==> src/rtl/sump_pkg.sv <==
// Shared definitions for the SUMP command front end.
//   - Opcode constants understood by the analyzer core.
//   - LONG_CMD_BIT: opcode bit that marks a long (opcode + 4 data bytes) command.
//   - state_t: parser FSM encoding.
package sump_pkg;

    localparam logic [7:0] OP_RESET    = 8'h00;
    localparam logic [7:0] OP_ARM      = 8'h01;
    localparam logic [7:0] OP_QUERY_ID = 8'h02;
    localparam logic [7:0] OP_DIVIDER  = 8'h80;
    localparam logic [7:0] OP_SIZE     = 8'h81;
    localparam logic [7:0] OP_FLAGS    = 8'h82;

    localparam int LONG_CMD_BIT = 7;

    typedef enum logic {
        IDLE = 1'b0,
        ARG  = 1'b1
    } state_t;

endpackage

==> src/rtl/sump_cmd_timer.sv <==
// Inactivity timer for a partially received long command.
// Ports:
//   clock       in  core clock
//   extReset_n  in  asynchronous active-low reset
//   clear       in  restart the count (byte received, or parser not in ARG)
//   count_en    in  advance the count (parser in ARG with no byte this cycle)
//   expire      out combinational; high on the idle cycle that completes the timeout
module sump_cmd_timer #(
    parameter int unsigned TIMEOUT_CYCLES = 1000000,
    parameter int          TIMER_WIDTH    = 20
) (
    input  logic clock,
    input  logic extReset_n,
    input  logic clear,
    input  logic count_en,
    output logic expire
);

    // expire fires on the cycle whose increment would bring the count to
    // TIMEOUT_CYCLES-1; the parser registers the abort at that edge, so the
    // abort pulse appears TIMEOUT_CYCLES clocks after the last byte's cycle.
    localparam logic [TIMER_WIDTH-1:0] LAST = TIMER_WIDTH'(TIMEOUT_CYCLES - 2);

    logic [TIMER_WIDTH-1:0] count;

    always_ff @(posedge clock or negedge extReset_n) begin
        if (!extReset_n) begin
            count <= '0;
        end else if (clear) begin
            count <= '0;
        end else if (count_en) begin
            count <= count + 1'b1;
        end
    end

    assign expire = count_en && !clear && (count == LAST);

endmodule

==> src/rtl/sump_cmd_parser.sv <==
// SUMP command parser: assembles raw receiver bytes into core commands.
//   Short command: one byte with opcode[7]=0.
//   Long command : opcode with opcode[7]=1 followed by 4 little-endian data bytes.
// Optional feature macro: SUMP_CMD_TIMEOUT_EN (abort a stalled long command).
// Ports:
//   clock        in   core clock, rising edge
//   extReset_n   in   asynchronous active-low reset
//   rx_data      in   received byte
//   rx_valid     in   1-cycle strobe qualifying rx_data, no backpressure
//   opcode       out  command opcode, updated only with execute
//   config_data  out  command argument, updated only with execute
//   execute      out  1-cycle pulse, command complete
//   cmd_pending  out  long command partially received
//   cmd_abort    out  1-cycle pulse, partial command dropped on timeout
module sump_cmd_parser
    import sump_pkg::*;
#(
    parameter int unsigned TIMEOUT_CYCLES = 1000000,
    parameter int          TIMER_WIDTH    = 20
) (
    input  logic        clock,
    input  logic        extReset_n,
    input  logic [7:0]  rx_data,
    input  logic        rx_valid,
    output logic [7:0]  opcode,
    output logic [31:0] config_data,
    output logic        execute,
    output logic        cmd_pending,
    output logic        cmd_abort
);

    state_t      state;
    logic [1:0]  cnt;
    logic [7:0]  shadow_op;
    // Only three data lanes are buffered; the fourth byte goes straight to
    // config_data on completion.
    logic [23:0] shadow_data;
    logic        timeout;
    logic        abort_r;

`ifdef SUMP_CMD_TIMEOUT_EN
    sump_cmd_timer #(
        .TIMEOUT_CYCLES (TIMEOUT_CYCLES),
        .TIMER_WIDTH    (TIMER_WIDTH)
    ) u_timer (
        .clock      (clock),
        .extReset_n (extReset_n),
        .clear      ((state != ARG) || rx_valid),
        .count_en   ((state == ARG) && !rx_valid),
        .expire     (timeout)
    );
`else
    logic unused_cfg;
    assign unused_cfg = ^{TIMEOUT_CYCLES, TIMER_WIDTH};
    assign timeout    = 1'b0;
`endif

    always_ff @(posedge clock or negedge extReset_n) begin
        if (!extReset_n) begin
            state       <= IDLE;
            cnt         <= 2'd0;
            shadow_op   <= 8'h00;
            shadow_data <= 24'h0;
            opcode      <= 8'h00;
            config_data <= 32'h0;
            execute     <= 1'b0;
            abort_r     <= 1'b0;
        end else begin
            execute <= 1'b0;
            abort_r <= 1'b0;
            case (state)
                IDLE: begin
                    if (rx_valid) begin
                        if (rx_data[LONG_CMD_BIT]) begin
                            shadow_op <= rx_data;
                            cnt       <= 2'd0;
                            state     <= ARG;
                        end else begin
                            opcode      <= rx_data;
                            config_data <= 32'h0;
                            execute     <= 1'b1;
                        end
                    end
                end
                ARG: begin
                    if (rx_valid) begin
                        cnt <= cnt + 2'd1;
                        case (cnt)
                            2'd0: shadow_data[7:0]   <= rx_data;
                            2'd1: shadow_data[15:8]  <= rx_data;
                            2'd2: shadow_data[23:16] <= rx_data;
                            default: begin
                                opcode      <= shadow_op;
                                config_data <= {rx_data, shadow_data};
                                execute     <= 1'b1;
                                state       <= IDLE;
                            end
                        endcase
                    end else if (timeout) begin
                        state   <= IDLE;
                        abort_r <= 1'b1;
                    end
                end
                default: state <= IDLE;
            endcase
        end
    end

    assign cmd_pending = (state == ARG);
    assign cmd_abort   = abort_r;

endmodule

==> config.mk <==
export PLATFORM = asap7
export DESIGN_NAME = sump_cmd_parser
export DESIGN_NICKNAME = d
export VERILOG_FILES = /design/src/rtl/sump_pkg.sv /design/src/rtl/sump_cmd_timer.sv /design/src/rtl/sump_cmd_parser.sv
export SDC_FILE = /design/constraint.sdc
export NUM_CORES = 1
export LEC_CHECK = 0
export BUFFER_PORTS_ARGS = -buffer_cell BUFx4_ASAP7_75t_R
export CORE_MARGIN = 1
export CORE_UTILIZATION = 30
export CORNER = BC
export CTS_BUF_LIST = BUFx4_ASAP7_75t_R BUFx8_ASAP7_75t_R BUFx16f_ASAP7_75t_R
export DETAILED_ROUTE_END_ITERATION = 6
export GPL_ROUTABILITY_DRIVEN = 0
export MAX_ROUTING_LAYER = M5
export PLACE_DENSITY = 0.55
export SETUP_SLACK_MARGIN = 20.0
export SYNTH_ARGS = -nofsm -noshare
export SYNTH_HDL_FRONTEND = slang
export SYNTH_HIERARCHICAL = 1
export SYNTH_MINIMUM_KEEP_SIZE = 0
export SYNTH_SLANG_ARGS = --single-unit
==> constraint.sdc <==
# times in ps, capacitances in fF
create_clock -name clock -period 490 [get_ports clock]
set_input_delay 73.5 -clock clock [delete_from_list [all_inputs] [get_ports clock]]
set_output_delay 73.5 -clock clock [all_outputs]
set_load 2 [all_outputs]
==> asap7_excerpts/config.mk <==
# From asap7/config.mk (excerpt)
# The design's config.mk overrides what is set with ?=.
export DONT_USE_CELLS          = *x1p*_ASAP7* *xp*_ASAP7*
export DONT_USE_CELLS          += SDF* ICG*
export PLACE_DENSITY ?= 0.60
export MIN_ROUTING_LAYER       ?= M2
export MIN_CLK_ROUTING_LAYER   ?= M4
export MAX_ROUTING_LAYER       ?= M7
==> asap7_excerpts/tech.lef <==
# From asap7/lef/asap7_tech_1x_201209.lef (excerpt)
LAYER M2
  TYPE ROUTING ;
  DIRECTION HORIZONTAL ;
  WIDTH 0.018 ;
  PITCH 0.045 0.036 ;
END M2
LAYER M3
  TYPE ROUTING ;
  DIRECTION VERTICAL ;
  PITCH 0.036 ;
  WIDTH 0.018 ;
END M3
LAYER M4
  TYPE ROUTING ;
  DIRECTION HORIZONTAL ;
  PITCH 0.048 ;
  WIDTH 0.024 ;
END M4
LAYER M5
  TYPE ROUTING ;
  DIRECTION VERTICAL ;
  PITCH 0.048 ;
  WIDTH 0.024 ;
END M5
LAYER M6
  TYPE ROUTING ;
  DIRECTION HORIZONTAL ;
  PITCH 0.064 ;
  WIDTH 0.032 ;
END M6
LAYER M7
  TYPE ROUTING ;
  DIRECTION VERTICAL ;
  PITCH 0.064 ;
  WIDTH 0.032 ;
  TYPE ROUTING ;
  DIRECTION VERTICAL ;
END M7
# From asap7/lef/asap7sc7p5t_28_R_1x_220121a.lef (excerpt)
SITE asap7sc7p5t
  CLASS CORE ;
  SIZE 0.054 BY 0.270 ;
END asap7sc7p5t
==> asap7_excerpts/setRC.tcl <==
# From asap7/setRC.tcl (excerpt)
# kohm/um and fF/um, for estimates until the routed wires are extracted.
set_layer_rc -layer M2 -resistance 4.62311E-02 -capacitance 1.84542E-01
set_layer_rc -layer M3 -resistance 3.63251E-02 -capacitance 1.53955E-01
set_layer_rc -layer M4 -resistance 2.03083E-02 -capacitance 1.89434E-01
set_layer_rc -layer M5 -resistance 1.93005E-02 -capacitance 1.71593E-01
set_layer_rc -layer M6 -resistance 1.18619E-02 -capacitance 1.76146E-01
set_layer_rc -layer M7 -resistance 1.25311E-02 -capacitance 1.47030E-01
set_wire_rc -signal -resistance 3.23151E-02 -capacitance 1.73323E-01
set_wire_rc -clock -resistance 5.13971E-02 -capacitance 1.44549E-01
==> asap7_excerpts/cells.lib <==
/* An excerpt, not the whole library; the values are those that the flow read. It holds, for a
   selection of cell families, the type with the most instances after synthesis (run 1). It also
   covers part of the worst setup path after layout (run 1). Some of that path's arcs have their
   delay table, with only the index points near the path's slews and loads. Further tables are
   examples, with their first few index points only. All files have the units and conditions of the
   first. Other cells, attributes and tables are omitted. */
/* asap7/lib/NLDM/asap7sc7p5t_AO_RVT_FF_nldm_211120.lib.gz */
library (asap7sc7p5t_AO_RVT_FF_nldm_211120) {
  delay_model : table_lookup;
  capacitive_load_unit (1,ff);
  leakage_power_unit : "1pW";
  time_unit : "1ps";
  voltage_unit : "1V";
  nom_temperature : 0;
  nom_voltage : 0.77;
  operating_conditions (PVT_0P77V_0C) {
    process : 1;
    temperature : 0;
    voltage : 0.77;
  }
  power_lut_template (power_template_7x7_x1) {
    variable_1 : input_transition_time;
    variable_2 : total_output_net_capacitance;
  }
  cell (AO21x1_ASAP7_75t_R) {
    area : 0.08748;
    leakage_power () {
      value : 82.0151;
    }
    pin (Y) {
      direction : output;
      function : "(A1 * A2) + (B)";
      internal_power () {
        related_pin : "B";
        when : "(!A1 * !A2)";
        rise_power (power_template_7x7_x1) {
          index_1 ("5, 10, 20");
          index_2 ("0.72, 1.44");
          values ( \
            "0.124563, 0.130423", \
            "0.118582, 0.123404", \
            "0.11508, 0.119451" \
          );
        }
      }
    }
    pin (A1) {
      direction : input;
      capacitance : 0.620008;
      rise_capacitance : 0.620008;
      fall_capacitance : 0.611597;
    }
    pin (A2) {
      direction : input;
      capacitance : 0.634173;
      rise_capacitance : 0.634173;
      fall_capacitance : 0.634001;
    }
    pin (B) {
      direction : input;
      capacitance : 0.634463;
      rise_capacitance : 0.626818;
      fall_capacitance : 0.634463;
    }
  }
}
/* asap7/lib/NLDM/asap7sc7p5t_INVBUF_RVT_FF_nldm_220122.lib.gz */
library (asap7sc7p5t_INVBUF_RVT_FF_nldm_211120) {
  lu_table_template (delay_template_7x7_x1) {
    variable_1 : input_net_transition;
    variable_2 : total_output_net_capacitance;
  }
  cell (BUFx4_ASAP7_75t_R) {
    area : 0.10206;
    pin (Y) {
      direction : output;
      function : "A";
      timing () {
        related_pin : "A";
        timing_sense : positive_unate;
        timing_type : combinational;
        cell_rise (delay_template_7x7_x1) {
          index_1 ("20, 40, 80, 160");
          index_2 ("2.88, 5.76");
          values ( \
            "22.6094, 25.2545", \
            "27.7883, 30.476", \
            "34.7753, 37.6131", \
            "43.6238, 46.7362" \
          );
        }
      }
    }
    pin (A) {
      direction : input;
      capacitance : 0.581966;
      rise_capacitance : 0.581966;
      fall_capacitance : 0.581489;
    }
  }
  cell (INVx1_ASAP7_75t_R) {
    area : 0.04374;
    leakage_power () {
      value : 32.6162;
    }
    pin (Y) {
      direction : output;
      function : "!A";
    }
    pin (A) {
      direction : input;
      capacitance : 0.683716;
      rise_capacitance : 0.683678;
      fall_capacitance : 0.683716;
    }
  }
  cell (INVx2_ASAP7_75t_R) {
    area : 0.05832;
    pin (Y) {
      direction : output;
      function : "!A";
      timing () {
        related_pin : "A";
        timing_sense : negative_unate;
        timing_type : combinational;
        cell_rise (delay_template_7x7_x1) {
          index_1 ("80, 160, 320");
          index_2 ("2.88, 5.76, 11.52");
          values ( \
            "20.1642, 28.4331, 40.8575", \
            "27.3995, 38.5863, 55.3843", \
            "38.2065, 52.6754, 75.2637" \
          );
        }
      }
    }
    pin (A) {
      direction : input;
      capacitance : 1.32045;
      rise_capacitance : 1.31949;
      fall_capacitance : 1.32045;
    }
  }
}
/* asap7/lib/NLDM/asap7sc7p5t_OA_RVT_FF_nldm_211120.lib.gz */
library (asap7sc7p5t_OA_RVT_FF_nldm_211120) {
  cell (OA21x2_ASAP7_75t_R) {
    area : 0.10206;
    leakage_power () {
      value : 118.393;
    }
    pin (Y) {
      direction : output;
      function : "(A1 * B) + (A2 * B)";
    }
    pin (A1) {
      direction : input;
      capacitance : 0.618357;
      rise_capacitance : 0.61012;
      fall_capacitance : 0.618357;
    }
    pin (A2) {
      direction : input;
      capacitance : 0.64849;
      rise_capacitance : 0.64849;
      fall_capacitance : 0.648421;
    }
    pin (B) {
      direction : input;
      capacitance : 0.636321;
      rise_capacitance : 0.636321;
      fall_capacitance : 0.629252;
    }
  }
}
/* asap7/lib/NLDM/asap7sc7p5t_SIMPLE_RVT_FF_nldm_211120.lib.gz */
library (asap7sc7p5t_SIMPLE_RVT_FF_nldm_250407) {
  cell (OR3x1_ASAP7_75t_R) {
    area : 0.08748;
    cell_leakage_power : 72.8067;
    leakage_power () {
      value : 72.8067;
    }
    pin (Y) {
      direction : output;
      function : "(A) + (B) + (C)";
    }
    pin (A) {
      direction : input;
      capacitance : 0.653695;
      rise_capacitance : 0.653695;
      fall_capacitance : 0.652467;
    }
    pin (B) {
      direction : input;
      capacitance : 0.613187;
      rise_capacitance : 0.60146;
      fall_capacitance : 0.613187;
    }
    pin (C) {
      direction : input;
      capacitance : 0.646268;
      rise_capacitance : 0.633163;
      fall_capacitance : 0.646268;
    }
  }
}
/* asap7/lib/NLDM/asap7sc7p5t_SEQ_RVT_FF_nldm_220123.lib */
library (asap7sc7p5t_SEQ_RVT_FF_nldm_220123) {
  lu_table_template (delay_template_7x7) {
    variable_1 : input_net_transition;
    variable_2 : total_output_net_capacitance;
  }
  power_lut_template (passive_power_template_7x1) {
    variable_1 : input_transition_time;
  }
  cell (DFFASRHQNx1_ASAP7_75t_R) {
    area : 0.37908;
    leakage_power () {
      value : 190.671;
    }
    pin (QN) {
      direction : output;
      function : "IQN";
      timing () {
        related_pin : "CLK";
        timing_sense : non_unate;
        timing_type : rising_edge;
        cell_fall (delay_template_7x7) {
          index_1 ("5, 10, 20");
          index_2 ("11.52, 23.04, 46.08");
          values ( \
            "71.9257, 99.6584, 153.253", \
            "73.4601, 101.169, 154.744", \
            "76.2625, 103.966, 157.508" \
          );
        }
      }
    }
    pin (CLK) {
      direction : input;
      capacitance : 0.503152;
      rise_capacitance : 0.503152;
      fall_capacitance : 0.502958;
      internal_power () {
        when : "(!D * !RESETN * !SETN * !QN)";
        rise_power (passive_power_template_7x1) {
          index_1 ("5, 10");
          values ( \
            "0.3345, 0.32966" \
          );
        }
      }
    }
    pin (D) {
      direction : input;
      capacitance : 0.623429;
      rise_capacitance : 0.623429;
      fall_capacitance : 0.620511;
    }
    pin (RESETN) {
      direction : input;
      capacitance : 0.802909;
      rise_capacitance : 0.802909;
      fall_capacitance : 0.800303;
    }
    pin (SETN) {
      direction : input;
      capacitance : 1.16446;
      rise_capacitance : 1.16211;
      fall_capacitance : 1.16446;
    }
    ff (IQN,IQNN) {
      clear : "!SETN";
      clocked_on : "CLK";
      next_state : "!D";
      preset : "!RESETN";
    }
  }
}
[Yosys cells after proc, flatten, opt, wreduce, memory -nomap -nowiden]
Cells that the tools add are included.
Operators by class
  $add $sub $neg: 1
  reductions and logical operators: 8
  bitwise gates (word level): 1
  eq/ne operators: 7
  mux-type cells: 24
Operators by type and width (number)
  $mux 32: 4
  $pmux 32 s2: 1
  $mux 8: 4
  $pmux 8 s2: 1
  $reduce_and 3->1: 5
  $ne 2x2->1 const B: 5
  $mux 1: 8
  $mux 2: 3
  $pmux 1 s2: 2
  $pmux 2 s2: 1
  $reduce_and 4->1: 1
  $reduce_or 3->1: 1
  $add 2x1->2 const B: 1
  $eq 2x1->1 const B: 1
  $eq 2x2->1 const B: 1
  $logic_not 2->1: 1
  $not 1->1: 1
Storage, ports and cells
  output and inout port bits: 43
  register bits after elaboration: 76
  input bits: 11
  logic and storage cells: 50

[Logic depth before layout (Yosys ltp)]
Gate-level depths: netlist (run 1).
  word-level depth: 5
  mapped depth: 8

[Worst setup path before layout (run 1)]
No wires, ideal clock.
  path type: input to register
  start point: in rx_valid
  end point: reg config_data[5]
  buffers on the path: 2
  library setup time: 15.3 ps
  arrival time: 187.2 ps
  data required time: 474.7 ps
  setup slack: 287.5 ps
  stages: 6
  cell sequence: INVx2 > BUFx3 > OR4x1 > BUFx3 > OR3x1 > OAI21x1
Between the ends
  cells in the longest elaborated chain, start to end: 2
  elaborated cells on any way between the ends: 3
  those cells by class: eq/ne: 2; reduce/logical: 1
RTL lines
  start: declaration: line sump_cmd_parser.sv:24  | input logic rx_valid,
  $ne 2x2->1 (no source line)
  $reduce_and 4->1 (no source line) (*)
  end signal: assignment: line sump_cmd_parser.sv:94  | config_data <= {rx_data, shadow_data};
  end: declaration: line sump_cmd_parser.sv:26  | output logic [31:0] config_data,
Every way passes the cells marked *; elsewhere a longest branch is shown, timed or not.
A chain may end at the register's enable or synchronous reset.

[Final worst setup path (run 1)]
  start point: reg state (netlist: cmd_pending)
  end point: out cmd_pending
RTL lines
  start: declaration: line sump_cmd_parser.sv:32  | state_t state;
  start signal: assignment: line sump_cmd_parser.sv:60  | state <= IDLE;
  start signal: assignment: line sump_cmd_parser.sv:77  | state <= ARG;
  start signal: assignment: line sump_cmd_parser.sv:96  | state <= IDLE;
  end: declaration: line sump_cmd_parser.sv:28  | output logic cmd_pending,
No word-level cell between the ends.

[Cells and area after synthesis (run 1), for the excerpt's cell types]
Cells by type
  DFFASRHQNx1: number 76, area 28.810 um2
  INVx1: number 45, area 1.968 um2
  AO21x1: number 35, area 3.062 um2
  OR3x1: number 32, area 2.799 um2
  OA21x2: number 26, area 2.654 um2
  INVx2: number 2, area 0.117 um2
  types not in the excerpt (16): number 109, area 10.673 um2
  total: number 325, area 50.082 um2

[Worst setup path after layout (run 1), arc by arc]
Loads are pin plus wire capacitance. Wire resistance can move a delay away from a plain table lookup.
Start of the path
  path type: register to output
  launch clock arrival: 46.5 ps
Arcs
  DFFASRHQNx1: pins CLK -> QN, transitions rise -> fall, wire delay to the input 0.0 ps, slew at the input 18.1 ps, fanout 29, load capacitance 25.74 fF, cell delay 106.3 ps
  INVx2: pins A -> Y, transitions fall -> rise, wire delay to the input 6.8 ps, slew at the input 145.8 ps, fanout 14, load capacitance 10.10 fF, cell delay 48.4 ps
  BUFx4: pins A -> Y, transitions rise -> rise, wire delay to the input 0.6 ps, slew at the input 65.9 ps, fanout 1, load capacitance 2.37 fF, cell delay 31.8 ps
End of the path
  arrival time: 240.6 ps
  data required time: 416.5 ps
  setup slack: 175.9 ps

==> reports/metrics.cfg, run 1 <==
[detailed_routing]
initialDrtViolationCount=63
detail-route-antenna-nets=0
drt_first_pass_iters=3
detail_route.drc_violations=0
drt_wl_total_um=968
avgViaCountPerCell=5.83
via_count=3144
wl_per_cell_um=1.80

[clock_tree]
cts_resized=0
cts.path.max_buffers=2
hold_buffers=0
cts.repair_timing.setup_buffer_count=0
cts_buf_count=9
cts_root_buf=BUFx4_ASAP7_75t_R
clk_transition_reported_paths_ps=18
cts_max_level=3
tritoncts=done
insertion_delay_ps=47
cts.sinks=76

[timing]
min_period_ps=314
pin_slew_with_the_least_headroom_to_its_limit_ps=168
slew_viol_final=0
slew_headroom=0.475
clock-skew-final_ps=2.52
finalCritPeriodShare=0.641
final_hold_violation_count=0
setup-violations-final=0
grt_setup_unrepaired=no
final_tns_setup_ps=0
timing.fmax_mhz=3180
setup_ws_ps=176

[die]
design.die.area_um2=223
ioPinCount=54
initial_core_util=0.307
core.rowCount=47
die_w_um=14.9
chipHeight_um=14.9
core_area_um2=163

[synthesis]
synth.lib_cells_used.distinct=22
synth_top_area_cell=DFFASRHQNx1_ASAP7_75t_R
yosysWarningCount=32
fraction_of_the_yosys_area_taken_by_sequential_cells=0.575
synthesis.area_um2=50.1
yosys_register_bits=76
synthCells=325
synth_top_cells_by_area=DFFASRHQNx1_ASAP7_75t_R (58%), AO21x1_ASAP7_75t_R (6.1%), OAI21x1_ASAP7_75t_R (5.8%), OR3x1_ASAP7_75t_R (5.6%), OA21x2_ASAP7_75t_R (5.3%)
synth_area_per_cell_um2=0.154
synth_top_cell_area_share=0.575

[global_route]
groute.usage.overall=0.0716
global_route_wire_length_before_repair_um=1550
grt_pass1_vias=2906
grt-ovfl-total=0
grt_start_max_net_pins=77

[setup_path]
critical_path_startpoint_category=register
critical_path_class=reg2out
worst-r2r-cell-count=5
critPathRequiredTime_ps=417
critPathArrivalTime_ps=241
r2r-end=config_data[21]$_DFFE_PN0P_
critPathCaptureType=output port
r2r-start=cmd_pending$_DFF_PN0_
critical_path.max_fanout=29
worst-r2r-setup-slack_ps=190

[final_layout]
insertedDiodeCount=0
layout-drive-gt1-share=0.225
syn_to_final_growth_pct=21.5
finalNetCount=451

[power]
seqPwrFrac=0.440
power.switching_fraction=0.357
leakage_nw=26.2
irDropWorstVdd_mv=3.27
switchingPower_mw=0.391
int_pwr_mw=0.702
logic_gate_share_of_total_power=0.418
power_density_cells_mw_per_mm2=18000
clockPowerShare=0.143

[min_path]
worstHoldPathType=reg2reg
hold_path_depth=1
holdPathEnd=config_data[12]$_DFFE_PN0P_
timing.hold.worst.start=config_data[12]$_DFFE_PN0P_

[run_status]
result_of_the_run=complete, no violations

[job]
max_cap_viol_count=0

[place]
portBuffers=52
hpwl_um=641
dp_worst_setup_slack_ps=202

-- worst max-delay path: stages (launching register included) --
cell and delay [ps]:
DFFASRHQNx1_ASAP7_75t_R 106, INVx2_ASAP7_75t_R 48, BUFx4_ASAP7_75t_R 32
-- registers in the layout (all words and copies together), names as in the netlist --
| signal | flops |
|---|---|
| cmd_pending | 1 |
| shadow_op | 8 |
| cnt | 2 |
| opcode | 8 |
| execute | 1 |
| shadow_data | 24 |
| config_data | 32 |
-- final cells by class --
| type | instances | area (um^2) |
|---|---|---|
| Clock buffer | 11 | 1.27 |
| Clock inverter | 5 | 0.423 |
| Fill cell | 841 | 102 |
| Inverter | 48 | 2.19 |
| Multi-Input combinational cell | 175 | 16.6 |
| Sequential cell | 76 | 28.8 |
| Tap cell | 94 | 2.74 |
| Tie cell | 77 | 3.37 |
| Timing Repair Buffer | 53 | 5.39 |
-- cells in the final DEF, fill, tap and decap left out --
master | Yosys | routed
NAND2x1_ASAP7_75t_R | 17 | 17
TIELOx1_ASAP7_75t_R | 1 | 1
AO21x1_ASAP7_75t_R | 35 | 35
OR3x1_ASAP7_75t_R | 32 | 32
BUFx8_ASAP7_75t_R | 0 | 2
AND3x1_ASAP7_75t_R | 2 | 2
INVx1_ASAP7_75t_R | 45 | 45
TIEHIx1_ASAP7_75t_R | 1 | 76
INVx2_ASAP7_75t_R | 2 | 2
BUFx4_ASAP7_75t_R | 0 | 61
DFFASRHQNx1_ASAP7_75t_R | 76 | 76
INVx5_ASAP7_75t_R | 1 | 3
AO22x1_ASAP7_75t_R | 1 | 1
OA21x2_ASAP7_75t_R | 26 | 26
AND4x1_ASAP7_75t_R | 9 | 9
OR2x2_ASAP7_75t_R | 2 | 2
OR4x1_ASAP7_75t_R | 3 | 3
OAI21x1_ASAP7_75t_R | 25 | 25
BUFx3_ASAP7_75t_R | 6 | 1
INVx3_ASAP7_75t_R | 0 | 3
NOR2x1_ASAP7_75t_R | 23 | 23
-- routing by layer --
layer | global-route usage | share of wire | vias to the layer above | wire length, um
M7 | - | 0 | - | 0
M6 | - | 0 | 0 | 0
M5 | 0.0139 | 0.021 | 0 | 20
M4 | 0.0184 | 0.055 | 31 | 53
M3 | 0.104 | 0.49 | 126 | 476
M2 | 0.133 | 0.43 | 1784 | 417
M1 | - | - | 1203 | -
-- power by group through the flow --
stage / Clock (mW) / Combinational, mW / Sequential (mW)
finish: 0.156 / 0.457 / 0.480
global route: 0.165 / 0.483 / 0.489
CTS: 0.158 / 0.462 / 0.482
detailed placement: 0 / 0.460 / 0.488
global placement: 0 / 0.457 / 0.488
floorplan: 0 / 0.360 / 0.461
-- per-stage QoR --
stage	power, mW	utilization	std cells	instance area, um^2	hold WS [ps]
after global placement	0.945	0.363	523	59.1	38.1
after floorplan	0.821	-	400	53.4	36.9
final	1.09	0.373	539	60.8	37.9
after global routing	1.14	0.373	539	60.8	39.5
after detailed placement	0.949	0.363	523	59.1	38.2
after CTS	1.10	0.373	539	60.8	38.3
-- kinds of logic after synthesis --
kind of cell,after synthesis,synth area share
flops,76,0.575
buf+inv,72,0.0908
simple gates,88,0.157
other cells,2,0.00175
compound gates,87,0.175
-- Yosys cell counts --
master                   instances
AND3x1_ASAP7_75t_R               2
AND4x1_ASAP7_75t_R               9
AO21x1_ASAP7_75t_R              35
AO22x1_ASAP7_75t_R               1
BUFx12f_ASAP7_75t_R              1
BUFx2_ASAP7_75t_R               12
BUFx3_ASAP7_75t_R                6
BUFx4f_ASAP7_75t_R               1
BUFx6f_ASAP7_75t_R               4
DFFASRHQNx1_ASAP7_75t_R         76
INVx1_ASAP7_75t_R               45
INVx2_ASAP7_75t_R                2
INVx5_ASAP7_75t_R                1
NAND2x1_ASAP7_75t_R             17
NOR2x1_ASAP7_75t_R              23
OA21x2_ASAP7_75t_R              26
OAI21x1_ASAP7_75t_R             25
OR2x2_ASAP7_75t_R                2
OR3x1_ASAP7_75t_R               32
OR4x1_ASAP7_75t_R                3
TIEHIx1_ASAP7_75t_R              1
TIELOx1_ASAP7_75t_R              1
-- worst max-delay path by stage --
stage | startpoint | end | slack, ps | depth (start not counted)
6_report | cmd_pending$_DFF_PN0_ | cmd_pending | 176 | 2
5_1_grt | cmd_pending$_DFF_PN0_ | cmd_pending | 163 | 2
4_1_cts | cmd_pending$_DFF_PN0_ | cmd_pending | 176 | 2
3_5_place_dp | cmd_pending$_DFF_PN0_ | opcode[4]$_DFFE_PN0P_ | 202 | 5
3_3_place_gp | cmd_pending$_DFF_PN0_ | opcode[4]$_DFFE_PN0P_ | 207 | 5
2_1_floorplan | rx_valid | config_data[5]$_DFFE_PN0P_ | 288 | 6
(Power assumes the default switching activity.)
==> inputs of run 2 (changes only) <==
==> constraint.sdc (replaced) <==
# times in ps, capacitances in fF
create_clock -name clock -period 320 [get_ports clock]
set_input_delay 48 -clock clock [delete_from_list [all_inputs] [get_ports clock]]
set_output_delay 48 -clock clock [all_outputs]
set_load 2 [all_outputs]
==> reports/metrics.cfg, run 2 (synthesis gave the netlist of run 1 again) <==
[run_status]
result_of_the_run=complete, no violations

[detailed_routing]
wl_per_cell_um=1.74
avgViaCountPerCell=5.84
initialDrtViolationCount=63
via_count=3150
detail-route-antenna-nets=0
detail_route.drc_violations=0
drt_first_pass_iters=4
drt_wl_total_um=940

[clock_tree]
insertion_delay_ps=48
cts_root_buf=BUFx4_ASAP7_75t_R
hold_buffers=0
clk_transition_reported_paths_ps=18
cts.sinks=76
cts_max_level=3
cts_resized=0
cts_buf_count=9
cts.path.max_buffers=2
cts.repair_timing.setup_buffer_count=0
tritoncts=done

[die]
core.rowCount=47
core_area_um2=163
die_w_um=14.9
initial_core_util=0.307
ioPinCount=54
design.die.area_um2=223
chipHeight_um=14.9

[timing]
slew_viol_final=0
timing.fmax_mhz=4260
slew_headroom=0.359
clock-skew-final_ps=3.31
finalCritPeriodShare=0.733
final_tns_setup_ps=0
pin_slew_with_the_least_headroom_to_its_limit_ps=205
min_period_ps=235
final_hold_violation_count=0
grt_setup_unrepaired=no
setup-violations-final=0

[setup_path]
cpMaxStageDelayCell=DFFASRHQNx1_ASAP7_75t_R
critical_path.cell_chain=BUFx6f, INVx2, OA21x2, OR2x2, INVx5, OA21x2
critPathTopFamily=buffers and inverters
critical_path_startpoint_category=register
critical_path.max_fanout=46
critical_path_class=reg2reg
worstPathBufferInverterCount=3
worst-r2r-cell-count=6
critPathRequiredTime_ps=355
worst_path_most_repeated_cell=OA21x2_ASAP7_75t_R
critPathArrivalTime_ps=269
critPathCaptureType=register
cp_slowest_stage_delay_ps=44
worst-path-stages=6

[final_layout]
biggest_register=config_data
insertedDiodeCount=0
layout.cells.non_filler=539
fillerInstances=799
syn_to_final_growth_pct=21.2
finalNetCount=451
largest_register_ff_count=32
layout-drive-gt1-share=0.225
most-common-layout-cells=DFFASRHQNx1_ASAP7_75t_R (76), TIEHIx1_ASAP7_75t_R (76), BUFx4_ASAP7_75t_R (62)
largest_registers=config_data: 32 flops, shadow_data: 24 flops

[global_route]
grt-ovfl-total=0
grt_pass1_vias=2934
grt_start_max_net_pins=77
groute.usage.overall=0.0696
global_route_wire_length_before_repair_um=1490

[min_path]
worstHoldPathType=in2async

[place]
hpwl_um=635
portBuffers=52
dp.cells=523

[power]
leakage_nw=26.1
irDropWorstVdd_mv=4.93
power_density_cells_mw_per_mm2=27200

[job]
max_cap_viol_count=0

run 2: final timing paths:
kind	from	slack [ps]	to
setup reg to reg	cmd_pending$_DFF_PN0_	85	opcode[4]$_DFFE_PN0P_
min in group clock	rx_data[7]	22	shadow_data[7]$_DFFE_PN0P_
hold reg to reg	config_data[22]$_DFFE_PN0P_	38	config_data[22]$_DFFE_PN0P_
setup / recovery	cmd_pending$_DFF_PN0_	85	opcode[4]$_DFFE_PN0P_
hold / removal	extReset_n	7	opcode[0]$_DFFE_PN0P_
max in group asynchronous	extReset_n	248	config_data[20]$_DFFE_PN0P_
run 2: final cells by class:
cell class	instances	area, um^2	area share
timing repair buffer	53	5.45	0.0898
inverter	48	2.19	0.0360
multi-input combinational	175	16.6	0.274
sequential	76	28.8	0.475
tie	77	3.37	0.0555
clock inverter	6	0.481	0.00793
tap	94	2.74	0.0452
clock buffer	10	1.02	0.0168
run 2: power breakdown:
part | internal (mW) | switching [mW]
Sequential | 0.591 | 0.124
Combinational | 0.379 | 0.340
Clock | 0.0847 | 0.132
Total | 1.05 | 0.596
run 2: layer usage:
metal / track usage / vias to the layer above / share of wire / wire, um
M4: 0.0233 / 37 / 0.064 / 60
M6: - / 0 / 0 / 0
M5: 0.0144 / 0 / 0.022 / 21
M3: 0.101 / 137 / 0.48 / 454
M2: 0.125 / 1773 / 0.43 / 404
M7: - / - / 0 / 0
M1: - / 1203 / - / -
run 2: metrics by stage:
stage | setup slack [ps] | hold WS (ps) | util | power (mW) | cell area, um^2
3_3_place_gp | 88.4 | 38.2 | 0.363 | 1.45 | 59.2
3_5_place_dp | 87.0 | 38.3 | 0.363 | 1.45 | 59.2
2_1_floorplan | 136 | 31.1 | - | 1.26 | 53.4
5_1_grt | 73.7 | 10.2 | 0.372 | 1.72 | 60.7
6_report | 85.4 | 6.61 | 0.372 | 1.65 | 60.7
4_1_cts | 84.3 | 20.4 | 0.372 | 1.67 | 60.7
run 2: worst register-to-register path, delay by kind of cell (launching register included):
kind / cells / stage delay [ps]
DFF: 1 / 44
and+or+nand+nor: 1 / 31
buffers and inverters: 3 / 84
AOI/OAI and AO/OA: 2 / 62
==> inputs of run 3 (changes only) <==
--- a/config.mk
+++ b/config.mk
@@ -5,6 +5,7 @@
 export SDC_FILE = /design/constraint.sdc
 export NUM_CORES = 1
 export LEC_CHECK = 0
+export ABC_AREA = 1
 export BUFFER_PORTS_ARGS = -buffer_cell BUFx4_ASAP7_75t_R
 export CORE_MARGIN = 1
 export CORE_UTILIZATION = 30
@@ -13,7 +14,7 @@
 export DETAILED_ROUTE_END_ITERATION = 6
 export GPL_ROUTABILITY_DRIVEN = 0
 export MAX_ROUTING_LAYER = M5
-export PLACE_DENSITY = 0.55
+export PLACE_DENSITY = 0.56
 export SETUP_SLACK_MARGIN = 20.0
 export SYNTH_ARGS = -nofsm -noshare
 export SYNTH_HDL_FRONTEND = slang
==> constraint.sdc (replaced) <==
# times in ps, capacitances in fF
create_clock -name clock -period 210 [get_ports clock]
set_input_delay 31.5 -clock clock [delete_from_list [all_inputs] [get_ports clock]]
set_output_delay 31.5 -clock clock [all_outputs]
set_load 2 [all_outputs]
==> reports/metrics.cfg, run 3 <==
[synthesis]
synth_area_per_cell_um2=0.150
async_flop_share=1.00
synth_top_area_cell=DFFASRHQNx1_ASAP7_75t_R
synthesis.area_um2=58.0
yosys_register_bits=76
synth-adder-area-share=0
synth_ff_type=DFFASRHQNx1_ASAP7_75t_R
yosysWarningCount=32
synth_top_cells_by_area=DFFASRHQNx1_ASAP7_75t_R (50%), OAI21x1_ASAP7_75t_R (16%), OA21x2_ASAP7_75t_R (5.6%), NOR2x1_ASAP7_75t_R (4.1%), OR2x2_ASAP7_75t_R (3.8%)
synth.lib_cells_used.distinct=24
synth_simple_gate_area_frac=0.162
compound_cell_area_share_of_the_yosys_netlist=0.247
synth_comb_area_leader=compound AO/OA/AOI/OAI gates
synthCells=387
fraction_of_the_yosys_area_taken_by_sequential_cells=0.497
synth_xor_xnor_area_share=0
most_repeated_cell_in_the_gate_level_netlist_after_synthesis=OAI21x1_ASAP7_75t_R
synth_top_cell_area_share=0.497
post_synth_most_frequent_cells=OAI21x1_ASAP7_75t_R (82), DFFASRHQNx1_ASAP7_75t_R (76), INVx1_ASAP7_75t_R (48), OA21x2_ASAP7_75t_R (32), NOR2x1_ASAP7_75t_R (27)

[global_route]
groute.usage.overall=0.0755
grt_pass1_vias=3596
grt-ovfl-total=0
grt_start_max_net_pins=77
global_route_wire_length_before_repair_um=1820

[final_layout]
final_design_area_no_fill_um2=70.2
final_core_util=0.367
syn_to_final_growth_pct=21.0
total_area_of_multi_input_combinational_cells_um2=23.9
fillerInstances=956
biggest_register=config_data
most-common-layout-cells=OAI21x1_ASAP7_75t_R (82), DFFASRHQNx1_ASAP7_75t_R (76), TIEHIx1_ASAP7_75t_R (76)
insertedDiodeCount=0
largest_register_ff_count=32
most_frequent_standard_cell_in_the_layout_excluding_fill_and_tap_cells=OAI21x1_ASAP7_75t_R
finalNetCount=531
area.sequential_um2=28.8
layout.cells.non_filler=626
largest_registers=config_data: 32 flops, shadow_data: 24 flops
layout-drive-gt1-share=0.296

[power]
switchingPower_mw=1.30
int_pwr_mw=1.89
leakage_nw=32.1
logic_gate_share_of_total_power=0.561
power.switching_fraction=0.408
clockPowerShare=0.110
power_density_cells_mw_per_mm2=45500
seqPwrFrac=0.329
irDropWorstVdd_mv=12.2

[timing]
slew_viol_final=0
pin_slew_with_the_least_headroom_to_its_limit_ps=178
whs_ps=-2.48
setup-violations-final=0
final_tns_setup_ps=0
grt_setup_unrepaired=no
slew_headroom=0.443
timing.fmax_mhz=5480
clock-skew-final_ps=2.59
finalCritPeriodShare=0.870
min_period_ps=183
final_hold_violation_count=1

[detailed_routing]
drt_wl_total_um=1150
wl_per_cell_um=1.84
routed.top_layer=M5
wl_m2_um=447
initialDrtViolationCount=47
via_count=3814
m3WireLength_um=573
avgViaCountPerCell=6.09
detail-route-antenna-nets=0
drt_first_pass_iters=4
dr_wl_m4_um=79
detail_route.drc_violations=0

[place]
hpwl_um=795
portBuffers=52
dp.cells=601
dp_area_um2=67.7

[min_path]
worstHoldPathType=in2async

[die]
core_area_um2=191
chipHeight_um=15.9
ioPinCount=54
design.die.area_um2=253
die_w_um=15.9
initial_core_util=0.304
core.rowCount=51

[clock_tree]
cts_max_level=3
cts.sinks=76
cts.path.max_buffers=2
cts_buf_count=9
cts_root_buf=BUFx4_ASAP7_75t_R
insertion_delay_ps=47
clk_transition_reported_paths_ps=16
hold_buffers=0
tritoncts=done

[setup_path]
critPathRequiredTime_ps=252
critPathCaptureType=register
critical_path_startpoint_category=register
critPathArrivalTime_ps=224
critical_path_class=reg2reg
critical_path.max_fanout=22

[run_status]
violations_in_the_final_reports=hold timing
result_of_the_run=finished with violations

[job]
max_cap_viol_count=0

run 3: cell types whose count changed in the layout (fill, tap and decap cells not counted), moves of 7 or more:
cell,change
OAI22x1_ASAP7_75t_R,+7
AND4x1_ASAP7_75t_R,-9
OAI21x1_ASAP7_75t_R,+57
AND3x1_ASAP7_75t_R,+22
OR3x1_ASAP7_75t_R,-31
BUFx3_ASAP7_75t_R,+16
AO21x1_ASAP7_75t_R,-32
OR2x2_ASAP7_75t_R,+23
run 3: layer usage:
metal | track usage | up-vias
M6 | - | 0
M2 | 0.131 | 2175
M7 | - | -
M4 | 0.0165 | 58
M3 | 0.114 | 151
M5 | 0.0227 | 0
M1 | - | 1430
run 3: cell type report:
type	instances	area share
clock buffer	13	0.0210
clock inverter	2	0.00166
inverter	55	0.0370
multi-input combinational	231	0.340
sequential	76	0.410
tap	102	0.0424
tie	77	0.0480
timing repair buffer	70	0.0997
run 3: power groups by stage:
stage	Sequential (mW)	Combinational, mW	Clock (mW)
6_report	1.05	1.79	0.351
4_1_cts	1.05	1.76	0.358
3_5_place_dp	1.07	1.75	0
2_1_floorplan	1.05	1.45	0
5_1_grt	1.07	1.89	0.373
3_3_place_gp	1.07	1.74	0
run 3: what timing repair did:
| item | CTS | global route |
|---|---|---|
| endpoints found under the hold margin | 0 | 0 |
| pin swaps | 0 | 1 |
| setup endpoints to repair | 1 | 10 |
| gates resized for setup | 0 | 1 |
| gates cloned | 0 | 1 |
| setup buffers | 1 | 8 |
run 3: cell families after synthesis:
logic type / after synthesis
AO/OA/AOI/OAI: 126
AND/OR/NAND/NOR: 104
buffers and inverters: 79
flip-flops: 76
other: 2
run 3: critical path, stage by stage (launching register included):
cell,delay [ps]
DFFASRHQNx1_ASAP7_75t_R,62
INVx3_ASAP7_75t_R,19
AOI21x1_ASAP7_75t_R,12
BUFx3_ASAP7_75t_R,35
OAI21x1_ASAP7_75t_R,24
OAI21x1_ASAP7_75t_R,11
run 3: metrics by stage:
step	setup slack, ps	power (mW)
CTS	25.9	3.17
detailed placement	24.6	2.82
finish	27.4	3.19
global placement	29.6	2.81
floorplan	53.8	2.50
global route	21.9	3.33
run 3: final timing paths:
kind | from | end | slack (ps) | cells past startpoint
hold reg to reg | shadow_op[7]$_DFFE_PN0P_ | shadow_op[7]$_DFFE_PN0P_ | 37 | 1
max in group asynchronous | extReset_n | shadow_data[10]$_DFFE_PN0P_ | 160 | 1
hold / removal | extReset_n | execute$_DFF_PN0_ | -2 | 1
setup reg to reg | cnt[1]$_DFFE_PN0P_ | config_data[5]$_DFFE_PN0P_ | 27 | 5
min in group clock | rx_data[2] | config_data[26]$_DFFE_PN0P_ | 5 | 3
setup / recovery | cnt[1]$_DFFE_PN0P_ | config_data[5]$_DFFE_PN0P_ | 27 | 5
